[config.mk]
export PLATFORM = asap7
export DESIGN_NAME = line_render_sequencer
export DESIGN_NICKNAME = d
export VERILOG_FILES = /design/src/rtl/line_render_sequencer_pkg.sv /design/src/rtl/sat_counter8.sv /design/src/rtl/line_render_sequencer.sv
export SDC_FILE = /design/constraint.sdc
export NUM_CORES = 1
export LEC_CHECK = 0
export BUFFER_PORTS_ARGS = -buffer_cell BUFx2_ASAP7_75t_R
export CORE_MARGIN = 2
export CORE_UTILIZATION = 60
export CORNER = BC
export CTS_CLUSTER_DIAMETER = 40
export DETAILED_ROUTE_END_ITERATION = 12
export HOLD_SLACK_MARGIN = 2.0
export PLACE_DENSITY = 0.88
export SLEW_MARGIN = 30
export SYNTH_ARGS = -nofsm -noshare
export SYNTH_HDL_FRONTEND = slang
export SYNTH_SLANG_ARGS = --single-unit
export TNS_END_PERCENT = 50
[constraint.sdc]
# times in ps, capacitances in fF
create_clock -name clk -period 600 [get_ports clk]
set_input_delay 30 -clock clk [delete_from_list [all_inputs] [get_ports clk]]
set_output_delay 30 -clock clk [all_outputs]
set_load 0.5 [all_outputs]
[src/rtl/line_render_sequencer_pkg.sv]
// rtl/line_render_sequencer_pkg.sv - shared state encoding, register map and stage order
package line_render_sequencer_pkg;

    typedef enum logic [2:0] {
        ST_IDLE = 3'd0,
        ST_L1   = 3'd1,
        ST_L2   = 3'd2,
        ST_SPR  = 3'd3,
        ST_DONE = 3'd4
    } state_t;

    localparam logic [1:0] REG_STATUS  = 2'd0;
    localparam logic [1:0] REG_OVR_CNT = 2'd1;
    localparam logic [1:0] REG_EN_MASK = 2'd2;

    // Bit i of the latched enable mask gates STAGE_ORDER[i].
    localparam state_t STAGE_ORDER [0:2] = '{ST_L1, ST_L2, ST_SPR};

endpackage

[src/rtl/sat_counter8.sv]
// rtl/sat_counter8.sv - 8-bit saturating counter with synchronous clear and increment
module sat_counter8 (
    input  logic       clk,
    input  logic       rst_n,
    input  logic       clr,
    input  logic       inc,
    output logic [7:0] count
);

    always_ff @(posedge clk or negedge rst_n) begin
        if (!rst_n) begin
            count <= 8'd0;
        end else if (clr) begin
            count <= 8'd0;
        end else if (inc && count != 8'hFF) begin
            count <= count + 8'd1;
        end
    end

endmodule

[src/rtl/line_render_sequencer.sv]
// rtl/line_render_sequencer.sv - per-line layer1/layer2/sprite render sequencing with overrun reporting
module line_render_sequencer
    import line_render_sequencer_pkg::*;
#(
    parameter int unsigned LAST_LINE = 479
) (
    input  logic       clk,
    input  logic       rst_n,
    input  logic [1:0] regs_addr,
    input  logic [7:0] regs_wrdata,
    input  logic       regs_write,
    output logic [7:0] regs_rddata,
    input  logic [8:0] display_line_idx,
    input  logic       display_start_of_line,
    input  logic       display_start_of_screen,
    input  logic       layer1_enabled,
    input  logic       layer2_enabled,
    input  logic       sprites_enabled,
    input  logic       layer1_done,
    input  logic       layer2_done,
    input  logic       sprites_done,
    output logic       layer1_start,
    output logic       layer2_start,
    output logic       sprites_start,
    output logic [8:0] render_line_idx,
    output logic       lb_wr_bank,
    output logic       busy
);

    localparam logic [8:0] LAST_LINE_IDX = 9'(LAST_LINE);

    state_t     state, state_d;
    logic       enter;
    logic [2:0] en_mask;
    logic [2:0] en_now;
    logic       overrun;
    logic       overrun_sticky;
    logic       sticky_clr;
    logic [7:0] frame_overruns;
    logic [7:0] last_frame_overruns;
    logic [8:0] ovr_sum;
    logic       unused_wrdata;

    // First enabled stage at or after order position from_pos, else DONE.
    function automatic state_t next_stage(input logic [2:0] mask, input int from_pos);
        state_t r;
        r = ST_DONE;
        for (int i = 2; i >= 0; i--) begin
            if (i >= from_pos && mask[i]) r = STAGE_ORDER[i];
        end
        return r;
    endfunction

    assign en_now  = {sprites_enabled, layer2_enabled, layer1_enabled};
    assign busy    = (state == ST_L1) || (state == ST_L2) || (state == ST_SPR);
    assign overrun = display_start_of_line && busy;

    always_comb begin
        state_d = state;
        enter   = 1'b0;
        if (display_start_of_line) begin
            state_d = next_stage(en_now, 0);
            enter   = 1'b1;
        end else begin
            case (state)
                ST_L1:   if (layer1_done)  begin state_d = next_stage(en_mask, 1); enter = 1'b1; end
                ST_L2:   if (layer2_done)  begin state_d = next_stage(en_mask, 2); enter = 1'b1; end
                ST_SPR:  if (sprites_done) begin state_d = ST_DONE;                enter = 1'b1; end
                ST_DONE: state_d = ST_IDLE;
                default: state_d = state;
            endcase
        end
    end

    always_ff @(posedge clk or negedge rst_n) begin
        if (!rst_n) state <= ST_IDLE;
        else        state <= state_d;
    end

    // A restart into the same stage still re-issues its start pulse.
    always_ff @(posedge clk or negedge rst_n) begin
        if (!rst_n) begin
            layer1_start  <= 1'b0;
            layer2_start  <= 1'b0;
            sprites_start <= 1'b0;
        end else begin
            layer1_start  <= enter && (state_d == ST_L1);
            layer2_start  <= enter && (state_d == ST_L2);
            sprites_start <= enter && (state_d == ST_SPR);
        end
    end

    always_ff @(posedge clk or negedge rst_n) begin
        if (!rst_n) begin
            render_line_idx <= 9'd0;
            en_mask         <= 3'd0;
            lb_wr_bank      <= 1'b0;
        end else begin
            if (display_start_of_line) begin
                render_line_idx <= (display_line_idx == LAST_LINE_IDX) ? 9'd0 : display_line_idx + 9'd1;
                en_mask         <= en_now;
            end
            if (display_start_of_screen)    lb_wr_bank <= 1'b0;
            else if (display_start_of_line) lb_wr_bank <= ~lb_wr_bank;
        end
    end

    assign sticky_clr = regs_write && (regs_addr == REG_STATUS) && regs_wrdata[7];
    assign unused_wrdata = ^regs_wrdata[6:0];

    always_ff @(posedge clk or negedge rst_n) begin
        if (!rst_n)          overrun_sticky <= 1'b0;
        else if (overrun)    overrun_sticky <= 1'b1;
        else if (sticky_clr) overrun_sticky <= 1'b0;
    end

    sat_counter8 u_frame_ovr (
        .clk   (clk),
        .rst_n (rst_n),
        .clr   (display_start_of_screen),
        .inc   (overrun),
        .count (frame_overruns)
    );

    // Snapshot includes an overrun landing on the frame boundary itself.
    assign ovr_sum = {1'b0, frame_overruns} + {8'd0, overrun};

    always_ff @(posedge clk or negedge rst_n) begin
        if (!rst_n)                       last_frame_overruns <= 8'd0;
        else if (display_start_of_screen) last_frame_overruns <= ovr_sum[8] ? 8'hFF : ovr_sum[7:0];
    end

    always_comb begin
        regs_rddata = 8'd0;
        case (regs_addr)
            REG_STATUS:  regs_rddata = {overrun_sticky, 3'b000, lb_wr_bank, state};
            REG_OVR_CNT: regs_rddata = last_frame_overruns;
            REG_EN_MASK: regs_rddata = {5'b00000, en_mask};
            default:     regs_rddata = 8'd0;
        endcase
    end

endmodule

# After elaboration in Yosys (flattened, before gate mapping)
# Index checks and enable logic that the tools add are counted.
word_totals:
  regBits: 36
  input_bits: 30
  out_inout_bits: 22
  wordCells: 62
op_classes:
  n_addsub: 3
  eq_ne: 11
  mux: 24
  n_bitwise: 1
  n_reduce_logical: 13
ops:
  columns: ["op", "count"]
  rows:
  - ["two-way mux 3 bit", 9]
  - ["two-way mux 8 bit", 3]
  - ["one-hot mux 8 bit (3 select lines)", 1]
  - ["== test 3 x 2 -> 1 bit (second input constant)", 4]
  - ["one-hot mux 3 bit (4 select lines)", 1]
  - ["adder 8 x 1 -> 9 bit", 1]
  - ["adder 9 x 1 -> 9 bit (second input constant)", 1]
  - ["== test 9 bit (second input constant)", 1]
  - ["two-way mux 9 bit", 1]
  - ["adder 8 x 1 -> 8 bit (second input constant)", 1]
  - ["two-way mux 1 bit", 8]
  - ["inequality test 8 bit (second input constant)", 1]
  - ["logical AND 1 bit", 7]
  - ["== test 3 x 1 -> 1 bit (second input constant)", 2]
  - ["nonzero test 2 bit", 3]
  - ["== test 3 bit (second input constant)", 1]
  - ["one-hot mux 1 bit (3 select lines)", 1]
  - ["== test 2 x 1 -> 1 bit (second input constant)", 1]
  - ["== test 2 bit (second input constant)", 1]
  - ["zero test 2 bit", 1]
  - ["logical OR 1 bit", 2]
  - ["NOT 1 bit", 1]

# Logic depth before layout (Yosys ltp)
# Gate-level depths: netlist of run 1.
logic_depth:
  word_depth: 7
  depth_mapped: 7

# Cells and area by module
# A second synthesis of run 1 with hierarchy kept.
unflattened:
  hier_cells: 252
  hier_area_um2: 33.680
modules_own_cells:
  columns: ["mod", "n_inst", "cells_per_inst", "area_per_inst_um2", "seq_area_each_um2"]
  rows:
  - ["line_render_sequencer", 1, 205, 27.002, 10.614]
  - ["sat_counter8", 1, 47, 6.678, 3.033]

# Worst setup path after synthesis of run 1
# Ideal clock, no wire load.
synth_timing:
  kind: "register -> register"
  startpoint: "reg u_frame_ovr.count[1]"
  endpoint: "reg last_frame_overruns[5]"
  arrival_time_ps: 198.8
  required_time_ps: 594.8
  path_slack_ps: 396.0
  stages_incl_launch_ff: 7
  period_less_slack_ps: 204.0
  cell_sequence: "DFFASRHQNx1 BUFx6f OR4x1 OR4x2 OR3x1 OA211x2 AO21x2"
synth_via:
  elab_chain_cells: 2
synth_lines:
  columns: ["element", "line_no", "text"]
  rows:
  - ["from (decl)", "sat_counter8.sv:7", "output logic [7:0] count"]
  - ["from (signal assigned)", "sat_counter8.sv:16", "count <= count + 8'd1;"]
  - ["adder 8 x 1 -> 9 bit", "line_render_sequencer.sv:126", "assign ovr_sum = {1'b0, frame_overruns} + {8'd0, overrun};"]
  - ["two-way mux 8 bit", "line_render_sequencer.sv:130", "else if (display_start_of_screen) last_frame_overruns <= ovr_sum[8] ? 8'hFF : ovr_sum[7:0];"]
  - ["to (signal assigned)", "line_render_sequencer.sv:130", null]
  - ["to (decl)", "line_render_sequencer.sv:40", "logic [7:0] last_frame_overruns;"]
# No other way between the ends.
# A chain may end at the register's enable or synchronous reset.

# Worst setup path after layout of run 1
layout_timing:
  startpoint: "reg state[2]"
  endpoint: "reg u_frame_ovr.count[3]"
layout_via:
  elab_chain_cells: 6
  word_cells_on_any_way: 8
  cone_classes: "3 x eq/ne; 5 x reduce/logical"
layout_lines:
  columns: ["element", "line_no", "text"]
  rows:
  - ["from (decl)", "line_render_sequencer.sv:32", "state_t state, state_d;"]
  - ["from (signal assigned)", "line_render_sequencer.sv:77", "else state <= state_d;"]
  - ["== test 3 x 1 -> 1 bit or == test 3 x 2 -> 1 bit (tied branches)", "line_render_sequencer.sv:55", "assign busy = (state == ST_L1) || (state == ST_L2) || (state == ST_SPR);"]
  - ["logical OR 1 bit", "line_render_sequencer.sv:55", null]
  - ["logical OR 1 bit *", "line_render_sequencer.sv:55", null]
  - ["logical AND 1 bit *", "line_render_sequencer.sv:56", "assign overrun = display_start_of_line && busy;"]
  - ["logical AND 1 bit *", "sat_counter8.sv:15", "end else if (inc && count != 8'hFF) begin"]
  - ["nonzero test 2 bit (no source line) *", null, null]
# Every way passes the cells marked *; elsewhere a longest branch is shown, timed or not.

==> summary.txt, run 1 <==
Synthesis
  • Sequential fraction of the synthesis area: 43.3%
  • Mapped Cells: 234
  • Synth unique cells: 31
  • Cell accounting for the most synthesized area: DFFASRHQNx1
  • Area contributors post-synth: DFFASRHQNx1 (43%), INVx1 (5.1%), OA21x2 (4.9%)
  • Yosys reg bits: 36
  • Area of the mapped netlist: 31.5 um2
  • Top-area cell type share of the netlist area: 43.3%
  • Mean Syn Cell Area: 0.135 um2
  • Yosys warns: 1

Floorplanning
  • Starting Density: 62.5%
  • Die X: 11.2 um
  • Site Rows: 26
  • I/O pins: 52
  • Core area: 50.4 um2
  • Die ar.: 126 um2
  • Die height: 11.2 um

Route
  • Wirelength per Cell: 1.73 um
  • Via/cell ratio: 6.41
  • Routed WL: 624 um
  • Drt first pass iters: 4
  • Via count: 2314
  • DRC viols: 0
  • 1st-iter DRT viols: 52
  • Post-route ant nets: 0

Setup path
  • Setup slack, reg-to-reg: 377 ps
  • Worst setup EP type: flip-flop
  • R2R cell count: 5
  • Critical Path AT: 249 ps
  • Crit Path Category: flip-flop to flip-flop
  • Critical path endpoint: u_frame_ovr.count[3]$_DFFE_PN0P_
  • WP data required: 626 ps
  • Max FO, Critical Path: 10
  • Critical R2R Capture: u_frame_ovr.count[3]$_DFFE_PN0P_
  • Worst reg2reg startpoint: state[2]$_DFF_PN0_
  • CP startpoint: state[2]$_DFF_PN0_
  • Critical path startpoint category: flip-flop

Pwr
  • Switching Share: 31.7%
  • Switching Power: 0.0659 mW
  • Max rail drop VDD: 1540 uV
  • Clk pwr share: 34.5%
  • Pwr Density: 5500 nW/um2
  • Pint: 0.142 mW
  • Combinational share of power: 26.3%
  • Sequential share of power: 39.2%
  • Leakage: 17.8 nW

Clock network
  • CTS Buffer Depth: 2
  • Clock buffer count from CTS: 5
  • Clock-pin slew on the worst setup and hold paths: 26 ps
  • CTS resizes: 0
  • Clock latency on the worst-skew pair: 39 ps
  • Post-CTS Setup Inserts: 0
  • CTS Sinks: 36
  • Hold Buf Count CTS: 0
  • CTS tree: built
  • H-tree lvl count: 2
  • Root buffer cell: BUFx2

Finish
  • Share of layout cells above drive strength 1: 33.7%
  • P&R area growth vs syn: 20.0%
  • Final core occ: 75.0%
  • Ant. Diodes: 0
  • Fillcell total: 285
  • Final net count: 338

STA
  • RSZ-0062 raised after global routing: false
  • Relative slew slack: 60.8%
  • Count of pins over their slew limit: 0
  • Final setup fails: 0
  • Final hold vios: 0
  • Final worst-path cycle share: 37.2%
  • Least-Margin Pin Slew: 125 ps
  • Min cycle time layout: 223 ps
  • Setup TNS: 0 ps
  • Max Clock Freq: 4.48 GHz
  • Post-Route Skew: 3.29 ps

Placed design
  • Final RePlAce weighted congestion: 0.563
  • HPWL after DPL: 481 um
  • Buffers on Ports: 44

GRT
  • Global-route wire length before repair: 1020 um
  • Largest net degree at the start of global routing: 37
  • Total track usage: 6.16%
  • GRT Residual Overflow: 0
  • Vias in the first global route: 2150

Outcome
  • Status: finished clean

Worst hold path
  • Hold Crit Class: input port to async pin

Job
  • Max_cap viols: 0
## worst max-delay path, cell delays in order, from the launching register on
cell and delay [ps]:
DFFASRHQNx1 67, INVx1 26, OR4x1 42, OR4x1 33, XOR2x2 26, AND2x2 14
## cell usage after synthesis
library cell,instances
TIEHIx1,1
NAND2x1,14
AND5x1,1
XOR2x2,4
OAI22x1,3
AO22x2,1
OA211x2,7
OR2x2,2
NOR2x1,9
BUFx6f,1
AO21x1,17
AO222x2,1
AOI21x1,7
BUFx2,11
INVx1,37
AND3x1,12
AO31x2,1
OAI21x1,10
OR3x1,7
AND2x2,17
AND4x1,5
DFFASRHQNx1,36
XNOR2x2,2
AO221x1,2
OR5x1,1
OR4x1,6
AO32x1,1
AO21x2,1
OR4x2,1
NOR3x1,1
OA21x2,15
## logic make-up after synthesis
group	after synthesis	share of synthesized area, %
buffers and inverters	49	8.14
AND/OR/NAND/NOR	76	22.1
AO/OA/AOI/OAI	66	23.2
other	1	0.139
XOR/XNOR	6	3.05
flip-flops	36	43.3
## stage by stage
step	area (um2)	power (mW)	hold slack (ps)	setup WS, ps	cells
2_1_floorplan	33.0	0.123	13.1	396	269
3_3_place_gp	36.8	0.137	39.1	343	353
3_5_place_dp	36.8	0.138	39.7	342	353
4_1_cts	37.8	0.208	3.90	379	361
5_1_grt	37.8	0.215	2.82	373	361
6_report	37.8	0.208	3.35	377	361
## sequential cells by signal, summed over array words and instances, names as in the netlist
signal and flops:
render_line_idx 9, last_frame_overruns 8, u_frame_ovr.count 8, en_mask 3, state 3, layer1_start 1, layer2_start 1, lb_wr_bank 1
overrun_sticky 1, sprites_start 1
## power groups by stage
stage	registers (mW)	logic, mW	clock network [mW]
after CTS	0.0814	0.0547	0.0723
after floorplan	0.0804	0.0426	0
after global routing	0.0819	0.0575	0.0753
after detailed placement	0.0835	0.0545	0
after global placement	0.0833	0.0539	0
final	0.0815	0.0547	0.0717
## cells in the final DEF, fill, tap and decap left out, types with 2 or more instances in the layout
master       count
XNOR2x2          2
DFFASRHQNx1     36
AND4x1           5
INVx1           37
OR2x2            2
BUFx2           49
OAI21x1         10
NAND2x1         14
OR4x1            6
NOR2x1           9
AOI21x1          7
AO21x1          17
BUFx12           2
TIEHIx1         36
XOR2x2           4
AO221x1          2
AND2x2          17
OR3x1            7
OA21x2          15
AND3x1          12
OAI22x1          3
OA211x2          7
## metal layers
metal	routed length (um)	track usage (%)	part of all wire [%]
M7	0	0	0
M6	0	0	0
M5	34	2.24	5.4
M4	72	2.28	12
M3	301	11.9	48
M2	216	13.7	35
## layout make-up
cell class / instances / area [um2] / share of cell area (%)
clock buffers: 8 / 1.01 / 2.66
multi-input cells: 148 / 15.3 / 40.3
well taps: 52 / 1.52 / 4.01
repair buffers: 44 / 3.21 / 8.48
flip-flops and latches: 36 / 13.6 / 36.1
inverters: 37 / 1.62 / 4.28
tie cells: 36 / 1.57 / 4.16
## worst min-delay path by stage
stage                     slack [ps]                             end  depth (start not counted)                            from
after global routing               3          layer1_start$_DFF_PN0_                          2                  layer1_enabled
final                              3      overrun_sticky$_DFFE_PN0P_                          1                           rst_n
after CTS                          4          layer1_start$_DFF_PN0_                          2                  layer1_enabled
after global placement            39  render_line_idx[5]$_DFFE_PN0P_                          1  render_line_idx[5]$_DFFE_PN0P_
after detailed placement          40  render_line_idx[5]$_DFFE_PN0P_                          1  render_line_idx[5]$_DFFE_PN0P_
after floorplan                   13          en_mask[0]$_DFFE_PN0P_                          0                           rst_n
(Power assumes the default switching activity.)
==> run 2: changes to the inputs <==
--- a/config.mk
+++ b/config.mk
@@ -7,12 +7,12 @@
 export LEC_CHECK = 0
 export BUFFER_PORTS_ARGS = -buffer_cell BUFx2_ASAP7_75t_R
 export CORE_MARGIN = 2
-export CORE_UTILIZATION = 60
+export CORE_UTILIZATION = 55
 export CORNER = BC
 export CTS_CLUSTER_DIAMETER = 40
 export DETAILED_ROUTE_END_ITERATION = 12
 export HOLD_SLACK_MARGIN = 2.0
-export PLACE_DENSITY = 0.88
+export PLACE_DENSITY = 0.82
 export SLEW_MARGIN = 30
 export SYNTH_ARGS = -nofsm -noshare
 export SYNTH_HDL_FRONTEND = slang
==> constraint.sdc (replaced) <==
# times in ps, capacitances in fF
create_clock -name clk -period 220 [get_ports clk]
set_input_delay 11 -clock clk [delete_from_list [all_inputs] [get_ports clk]]
set_output_delay 11 -clock clk [all_outputs]
set_load 0.5 [all_outputs]
==> run 2 against run 1 <==
Against the previous run:
- clock skew fell by 0.41 ps
- combinational power rose to 3.1 times the previous value
- largest cell class unchanged
- global-route usage down 0.26 points
- critical path type unchanged
- sequential share of layout area shrank 1.5 points
- register-to-register slack lost 360 ps
- final cell count rose by 6.9%
- core utilization fell by 2.9 points
- flip-flop and latch count is the same
- routed wire length grew 4.3%
- highest routed layer unchanged
- non-clock buffer count rose by 24
- maximum frequency up 7.8%
- sequential power grew to 2.6 times the previous value
==> summary.txt, run 2 (synthesis results as in run 1) <==
Outcome
  • Status: finished clean

Finish
  • Max reg flops: 9
  • Ant. Diodes: 0
  • Largest Register: render_line_idx
  • Final core occ: 72.2%
  • P&R area growth vs syn: 25.3%
  • Commonest cells after routing, fill and taps aside: BUFx2 (63), INVx1 (37), DFFASRHQNx1 (36), TIEHIx1 (36)
  • Share of layout cells above drive strength 1: 38.3%
  • Final net count: 362
  • Most common cell after layout, fill and taps aside: BUFx2
  • Largest registers: render_line_idx (9), last_frame_overruns (8), u_frame_ovr.count (8)

GRT
  • Global-route wire length before repair: 1060 um
  • GRT Residual Overflow: 0
  • Vias in the first global route: 2294
  • Total track usage: 5.91%
  • Largest net degree at the start of global routing: 35

STA
  • Least-Margin Pin Slew: 114 ps
  • Relative slew slack: 64.3%
  • Min cycle time layout: 207 ps
  • Final hold vios: 0
  • Setup TNS: 0 ps
  • Post-Route Skew: 2.88 ps
  • Count of pins over their slew limit: 0
  • RSZ-0062 raised after global routing: false
  • Final WS setup: 13.0 ps
  • Final setup fails: 0
  • Final worst-path cycle share: 94.1%
  • Hold_ws: 4.72 ps
  • Max Clock Freq: 4.83 GHz

Clock network
  • Root buffer cell: BUFx2
  • CTS resizes: 0
  • CTS tree: built
  • Clock buffer count from CTS: 5
  • Clock latency on the worst-skew pair: 37 ps
  • CTS Sinks: 36
  • Clock-pin slew on the worst setup and hold paths: 23 ps
  • Post-CTS Setup Inserts: 0
  • CTS Buffer Depth: 2
  • H-tree lvl count: 2

Floorplanning
  • I/O pins: 52
  • Core area: 54.7 um2
  • Die height: 11.6 um
  • Die X: 11.6 um
  • Starting Density: 57.6%
  • Site Rows: 27
  • Die ar.: 134 um2

Setup path
  • Crit path buf inv count: 0
  • Worst reg2reg startpoint: u_frame_ovr.count[3]$_DFFE_PN0P_
  • Worst path cell trace: OR4x1 > OR4x2 > OR3x1 > OA211x2 > AO21x2
  • Crit Path Category: flip-flop to flip-flop
  • Largest stage delay, worst path: 52 ps
  • WP data required: 254 ps
  • Delay-heaviest family, CP: simple AND/OR/NAND/NOR gates
  • Critical path startpoint category: flip-flop
  • Critical Path AT: 241 ps
  • Max FO, Critical Path: 6
  • Slowest cell on the critical path: DFFASRHQNx1
  • CP startpoint: u_frame_ovr.count[3]$_DFFE_PN0P_
  • Worst setup EP type: flip-flop

Route
  • Wirelength per Cell: 1.69 um
  • Post-route ant nets: 0
  • 1st-iter DRT viols: 98
  • Via count: 2434
  • Routed WL: 651 um
  • Via/cell ratio: 6.31
  • DRC viols: 0
  • Drt first pass iters: 3

Placed design
  • Final RePlAce weighted congestion: 0.578
  • Buffers on Ports: 44
  • Setup WS pre-CTS: 17.7 ps
  • HPWL after DPL: 502 um

Job
  • Max_cap viols: 0

Pwr
  • Leakage: 19.1 nW
  • Total power: 0.533 mW
  • Pwr Density: 13500 nW/um2
  • Max rail drop VDD: 3570 uV

Worst hold path
  • HP Start: layer1_enabled
  • Hold Crit Class: input port to flip-flop
==> run 2: through the flow <==
| stage | cells | cell area [um2] |
|---|---|---|
| 4_1_cts | 386 | 39.5 |
| 6_report | 386 | 39.5 |
| 5_1_grt | 386 | 39.5 |
| 3_5_place_dp | 365 | 37.7 |
| 2_1_floorplan | 269 | 33.0 |
| 3_3_place_gp | 365 | 37.7 |
==> run 2: timing repair <==
item,4_1_cts,5_1_grt
endpoints found under the setup margin,0,0
endpoints found under the hold margin,49,0
hold buffers,14,0
==> run 2: cell type report <==
cell class | instances | area (um2)
clock buffer | 7 | 0.714
inverter | 37 | 1.62
tie | 36 | 1.57
sequential | 36 | 13.6
tap | 54 | 1.57
multi-input combinational | 148 | 15.3
fill | 314 | 15.2
timing repair buffer | 68 | 5.10
==> run 2: layer usage <==
metal  up-vias  global-route usage [%]  wire length (um)
M6           0                       0                 0
M5           0                    2.49                40
M1         947                       -                 -
M2        1320                    12.1               226
M4          40                    1.59                47
M3         127                    12.5               336
M7           -                       0                 0
==> run 2: path summary, 6_finish.rpt <==
| kind | endpoint | slack [ps] | cells after the start |
|---|---|---|---|
| max in group asynchronous | overrun_sticky$_DFFE_PN0P_ | 158 | 4 |
| hold reg to reg | render_line_idx[5]$_DFFE_PN0P_ | 41 | 1 |
| setup / recovery | last_frame_overruns[5]$_DFFE_PN0P_ | 13 | 5 |
| min in group asynchronous | en_mask[1]$_DFFE_PN0P_ | 10 | 3 |
| hold / removal | state[1]$_DFF_PN0_ | 5 | 4 |
| setup reg to reg | last_frame_overruns[5]$_DFFE_PN0P_ | 13 | 5 |
==> run 2: tightest hold or removal path: stages <==
cell,delay [ps]
BUFx2,10
BUFx2,14
OAI21x1,6
OA21x2,14
==> run 2: report_power, final <==
part	internal, mW	leakage, nW	total, mW	switching, mW
logic	0.0831	14.6	0.170	0.0872
registers	0.202	4.02	0.214	0.0117
clock network	0.0714	0.522	0.149	0.0775
total	0.357	19.1	0.533	0.176
==> run 3: changes to the inputs <==
--- a/config.mk
+++ b/config.mk
@@ -6,6 +6,7 @@
 export NUM_CORES = 1
 export LEC_CHECK = 0
 export BUFFER_PORTS_ARGS = -buffer_cell BUFx2_ASAP7_75t_R
+export CORE_ASPECT_RATIO = 1.75
 export CORE_MARGIN = 2
 export CORE_UTILIZATION = 55
 export CORNER = BC
==> run 3 against run 2 <==
Against the previous run:
- total power fell by 4.2%
- clock power fell by 15%
- sequential power barely moved
- final cell count rose by 5.4%
- worst hold slack improved by 0.70 ps
- sequential share of layout area fell by 0.45 points
- global-route usage barely moved
- register-to-register slack got worse by 3 ps
- routed wire length fell by 1.1%
- non-clock buffer count rose by 2
- critical endpoint unchanged
==> summary.txt, run 3 (synthesis results as in run 1) <==
GRT
  • M3 GRT Util: 13.5%
  • Total track usage: 5.87%
  • Global-route wire length before repair: 1060 um
  • Grt peak-use layer: M3
  • Largest net degree at the start of global routing: 25
  • GR Layer Usage M2: 9.94%
  • GRT Residual Overflow: 0
  • Grt M4 use: 2.39%
  • Vias in the first global route: 2306

STA
  • Final WS setup: 9.73 ps
  • Hold_ws: 5.42 ps
  • RSZ-0062 raised after global routing: false
  • Max Clock Freq: 4.76 GHz
  • Final worst-path cycle share: 95.6%
  • Setup TNS: 0 ps
  • Final hold vios: 0
  • Final setup fails: 0
  • Relative slew slack: 74.6%
  • Post-Route Skew: 3.84 ps
  • Min cycle time layout: 210 ps
  • Count of pins over their slew limit: 0
  • Least-Margin Pin Slew: 81.2 ps

Setup path
  • WP data required: 256 ps
  • Max FO, Critical Path: 6
  • Worst setup EP type: flip-flop
  • Crit Path Category: flip-flop to flip-flop
  • Critical path startpoint category: flip-flop
  • Critical Path AT: 246 ps

Pwr
  • Leakage: 18.9 nW
  • Max rail drop VDD: 5570 uV
  • Total power: 0.511 mW
  • Pwr Density: 12800 nW/um2

Finish
  • Fin cells: 407
  • Share of layout cells above drive strength 1: 38.8%
  • Final net count: 364
  • Largest registers: render_line_idx (9), last_frame_overruns (8), u_frame_ovr.count (8)
  • Commonest cells after routing, fill and taps aside: BUFx2 (66), INVx1 (37), DFFASRHQNx1 (36), TIEHIx1 (36)
  • Largest Register: render_line_idx
  • Fin area: 40.0 um2
  • Most common cell after layout, fill and taps aside: BUFx2
  • Ant. Diodes: 0
  • Max reg flops: 9
  • Final core occ: 73.3%
  • P&R area growth vs syn: 27.0%

Placed design
  • HPWL after DPL: 510 um
  • Final RePlAce weighted congestion: 0.575
  • Setup WS pre-CTS: 14.1 ps
  • Cell total after placement: 382
  • Placed inst area: 38.2 um2
  • Buffers on Ports: 44

Floorplanning
  • Starting Density: 57.7%
  • I/O pins: 52
  • Die X: 9.72 um
  • Die ar.: 136 um2
  • Site Rows: 36
  • Die height: 14.0 um
  • Core area: 54.6 um2

Route
  • Drt first pass iters: 4
  • Routed WL: 644 um
  • 1st-iter DRT viols: 56
  • Wirelength per Cell: 1.58 um
  • DRC viols: 0
  • Post-route ant nets: 0
  • Via count: 2370
  • Via/cell ratio: 5.82

Clock network
  • CTS Buffer Depth: 2
  • H-tree lvl count: 2
  • Root buffer cell: BUFx2
  • Clock-pin slew on the worst setup and hold paths: 27 ps
  • CTS Sinks: 36
  • CTS tree: built
  • Clock latency on the worst-skew pair: 39 ps
  • Clock buffer count from CTS: 5

Worst hold path
  • Hold Crit Class: input port to flip-flop

Job
  • Max_cap viols: 0

Outcome
  • Status: finished clean
-- run 3: cell types whose count changed in the layout (fill, tap and decap cells not counted), sizes merged --
cell / delta
INV: +3
-- run 3: cell type report --
| class | count | area [um2] |
|---|---|---|
| Timing Repair Buffer | 70 | 5.23 |
| Tie cell | 36 | 1.57 |
| Tap cell | 72 | 2.10 |
| Clock buffer | 5 | 0.365 |
| Inverter | 37 | 1.62 |
| Sequential cell | 36 | 13.6 |
| Multi-Input combinational cell | 148 | 15.3 |
| Fill cell | 312 | 14.6 |
| Clock inverter | 3 | 0.219 |
-- run 3: layer usage --
layer / wire length (um) / vias up
M1: - / 952
M2: 201 / 1272
M3: 351 / 122
M4: 61 / 24
M5: 30 / 0
M6: 0 / 0
M7: 0 / -
-- run 3: power by group --
group          switching [mW]  total (mW)  internal [mW]
Sequential             0.0117       0.214          0.202
Combinational          0.0866       0.171         0.0840
Clock                  0.0882       0.126         0.0383
-- run 3: worst paths after layout --
kind / from / endpoint / slack [ps] / cells past startpoint
hold / removal: display_line_idx[1] / render_line_idx[1]$_DFFE_PN0P_ / 5 / 4
hold reg to reg: render_line_idx[5]$_DFFE_PN0P_ / render_line_idx[5]$_DFFE_PN0P_ / 40 / 1
setup reg to reg: u_frame_ovr.count[2]$_DFFE_PN0P_ / last_frame_overruns[5]$_DFFE_PN0P_ / 10 / 5
setup / recovery: u_frame_ovr.count[2]$_DFFE_PN0P_ / last_frame_overruns[5]$_DFFE_PN0P_ / 10 / 5
max in group asynchronous: rst_n / state[0]$_DFF_PN0_ / 153 / 5
min in group asynchronous: rst_n / u_frame_ovr.count[6]$_DFFE_PN0P_ / 11 / 4
-- run 3: critical path, stage by stage (launching register included) --
cell         delay, ps
DFFASRHQNx1         55
OR4x1               38
OR4x2               42
OR3x1               29
OA211x2             25
AO21x2              18
-- run 3: repair_timing --
item	4_1_cts	5_1_grt
endpoints found under the hold margin	52	0
resized for setup	0	0
hold buffers	17	0
setup buffers	0	0
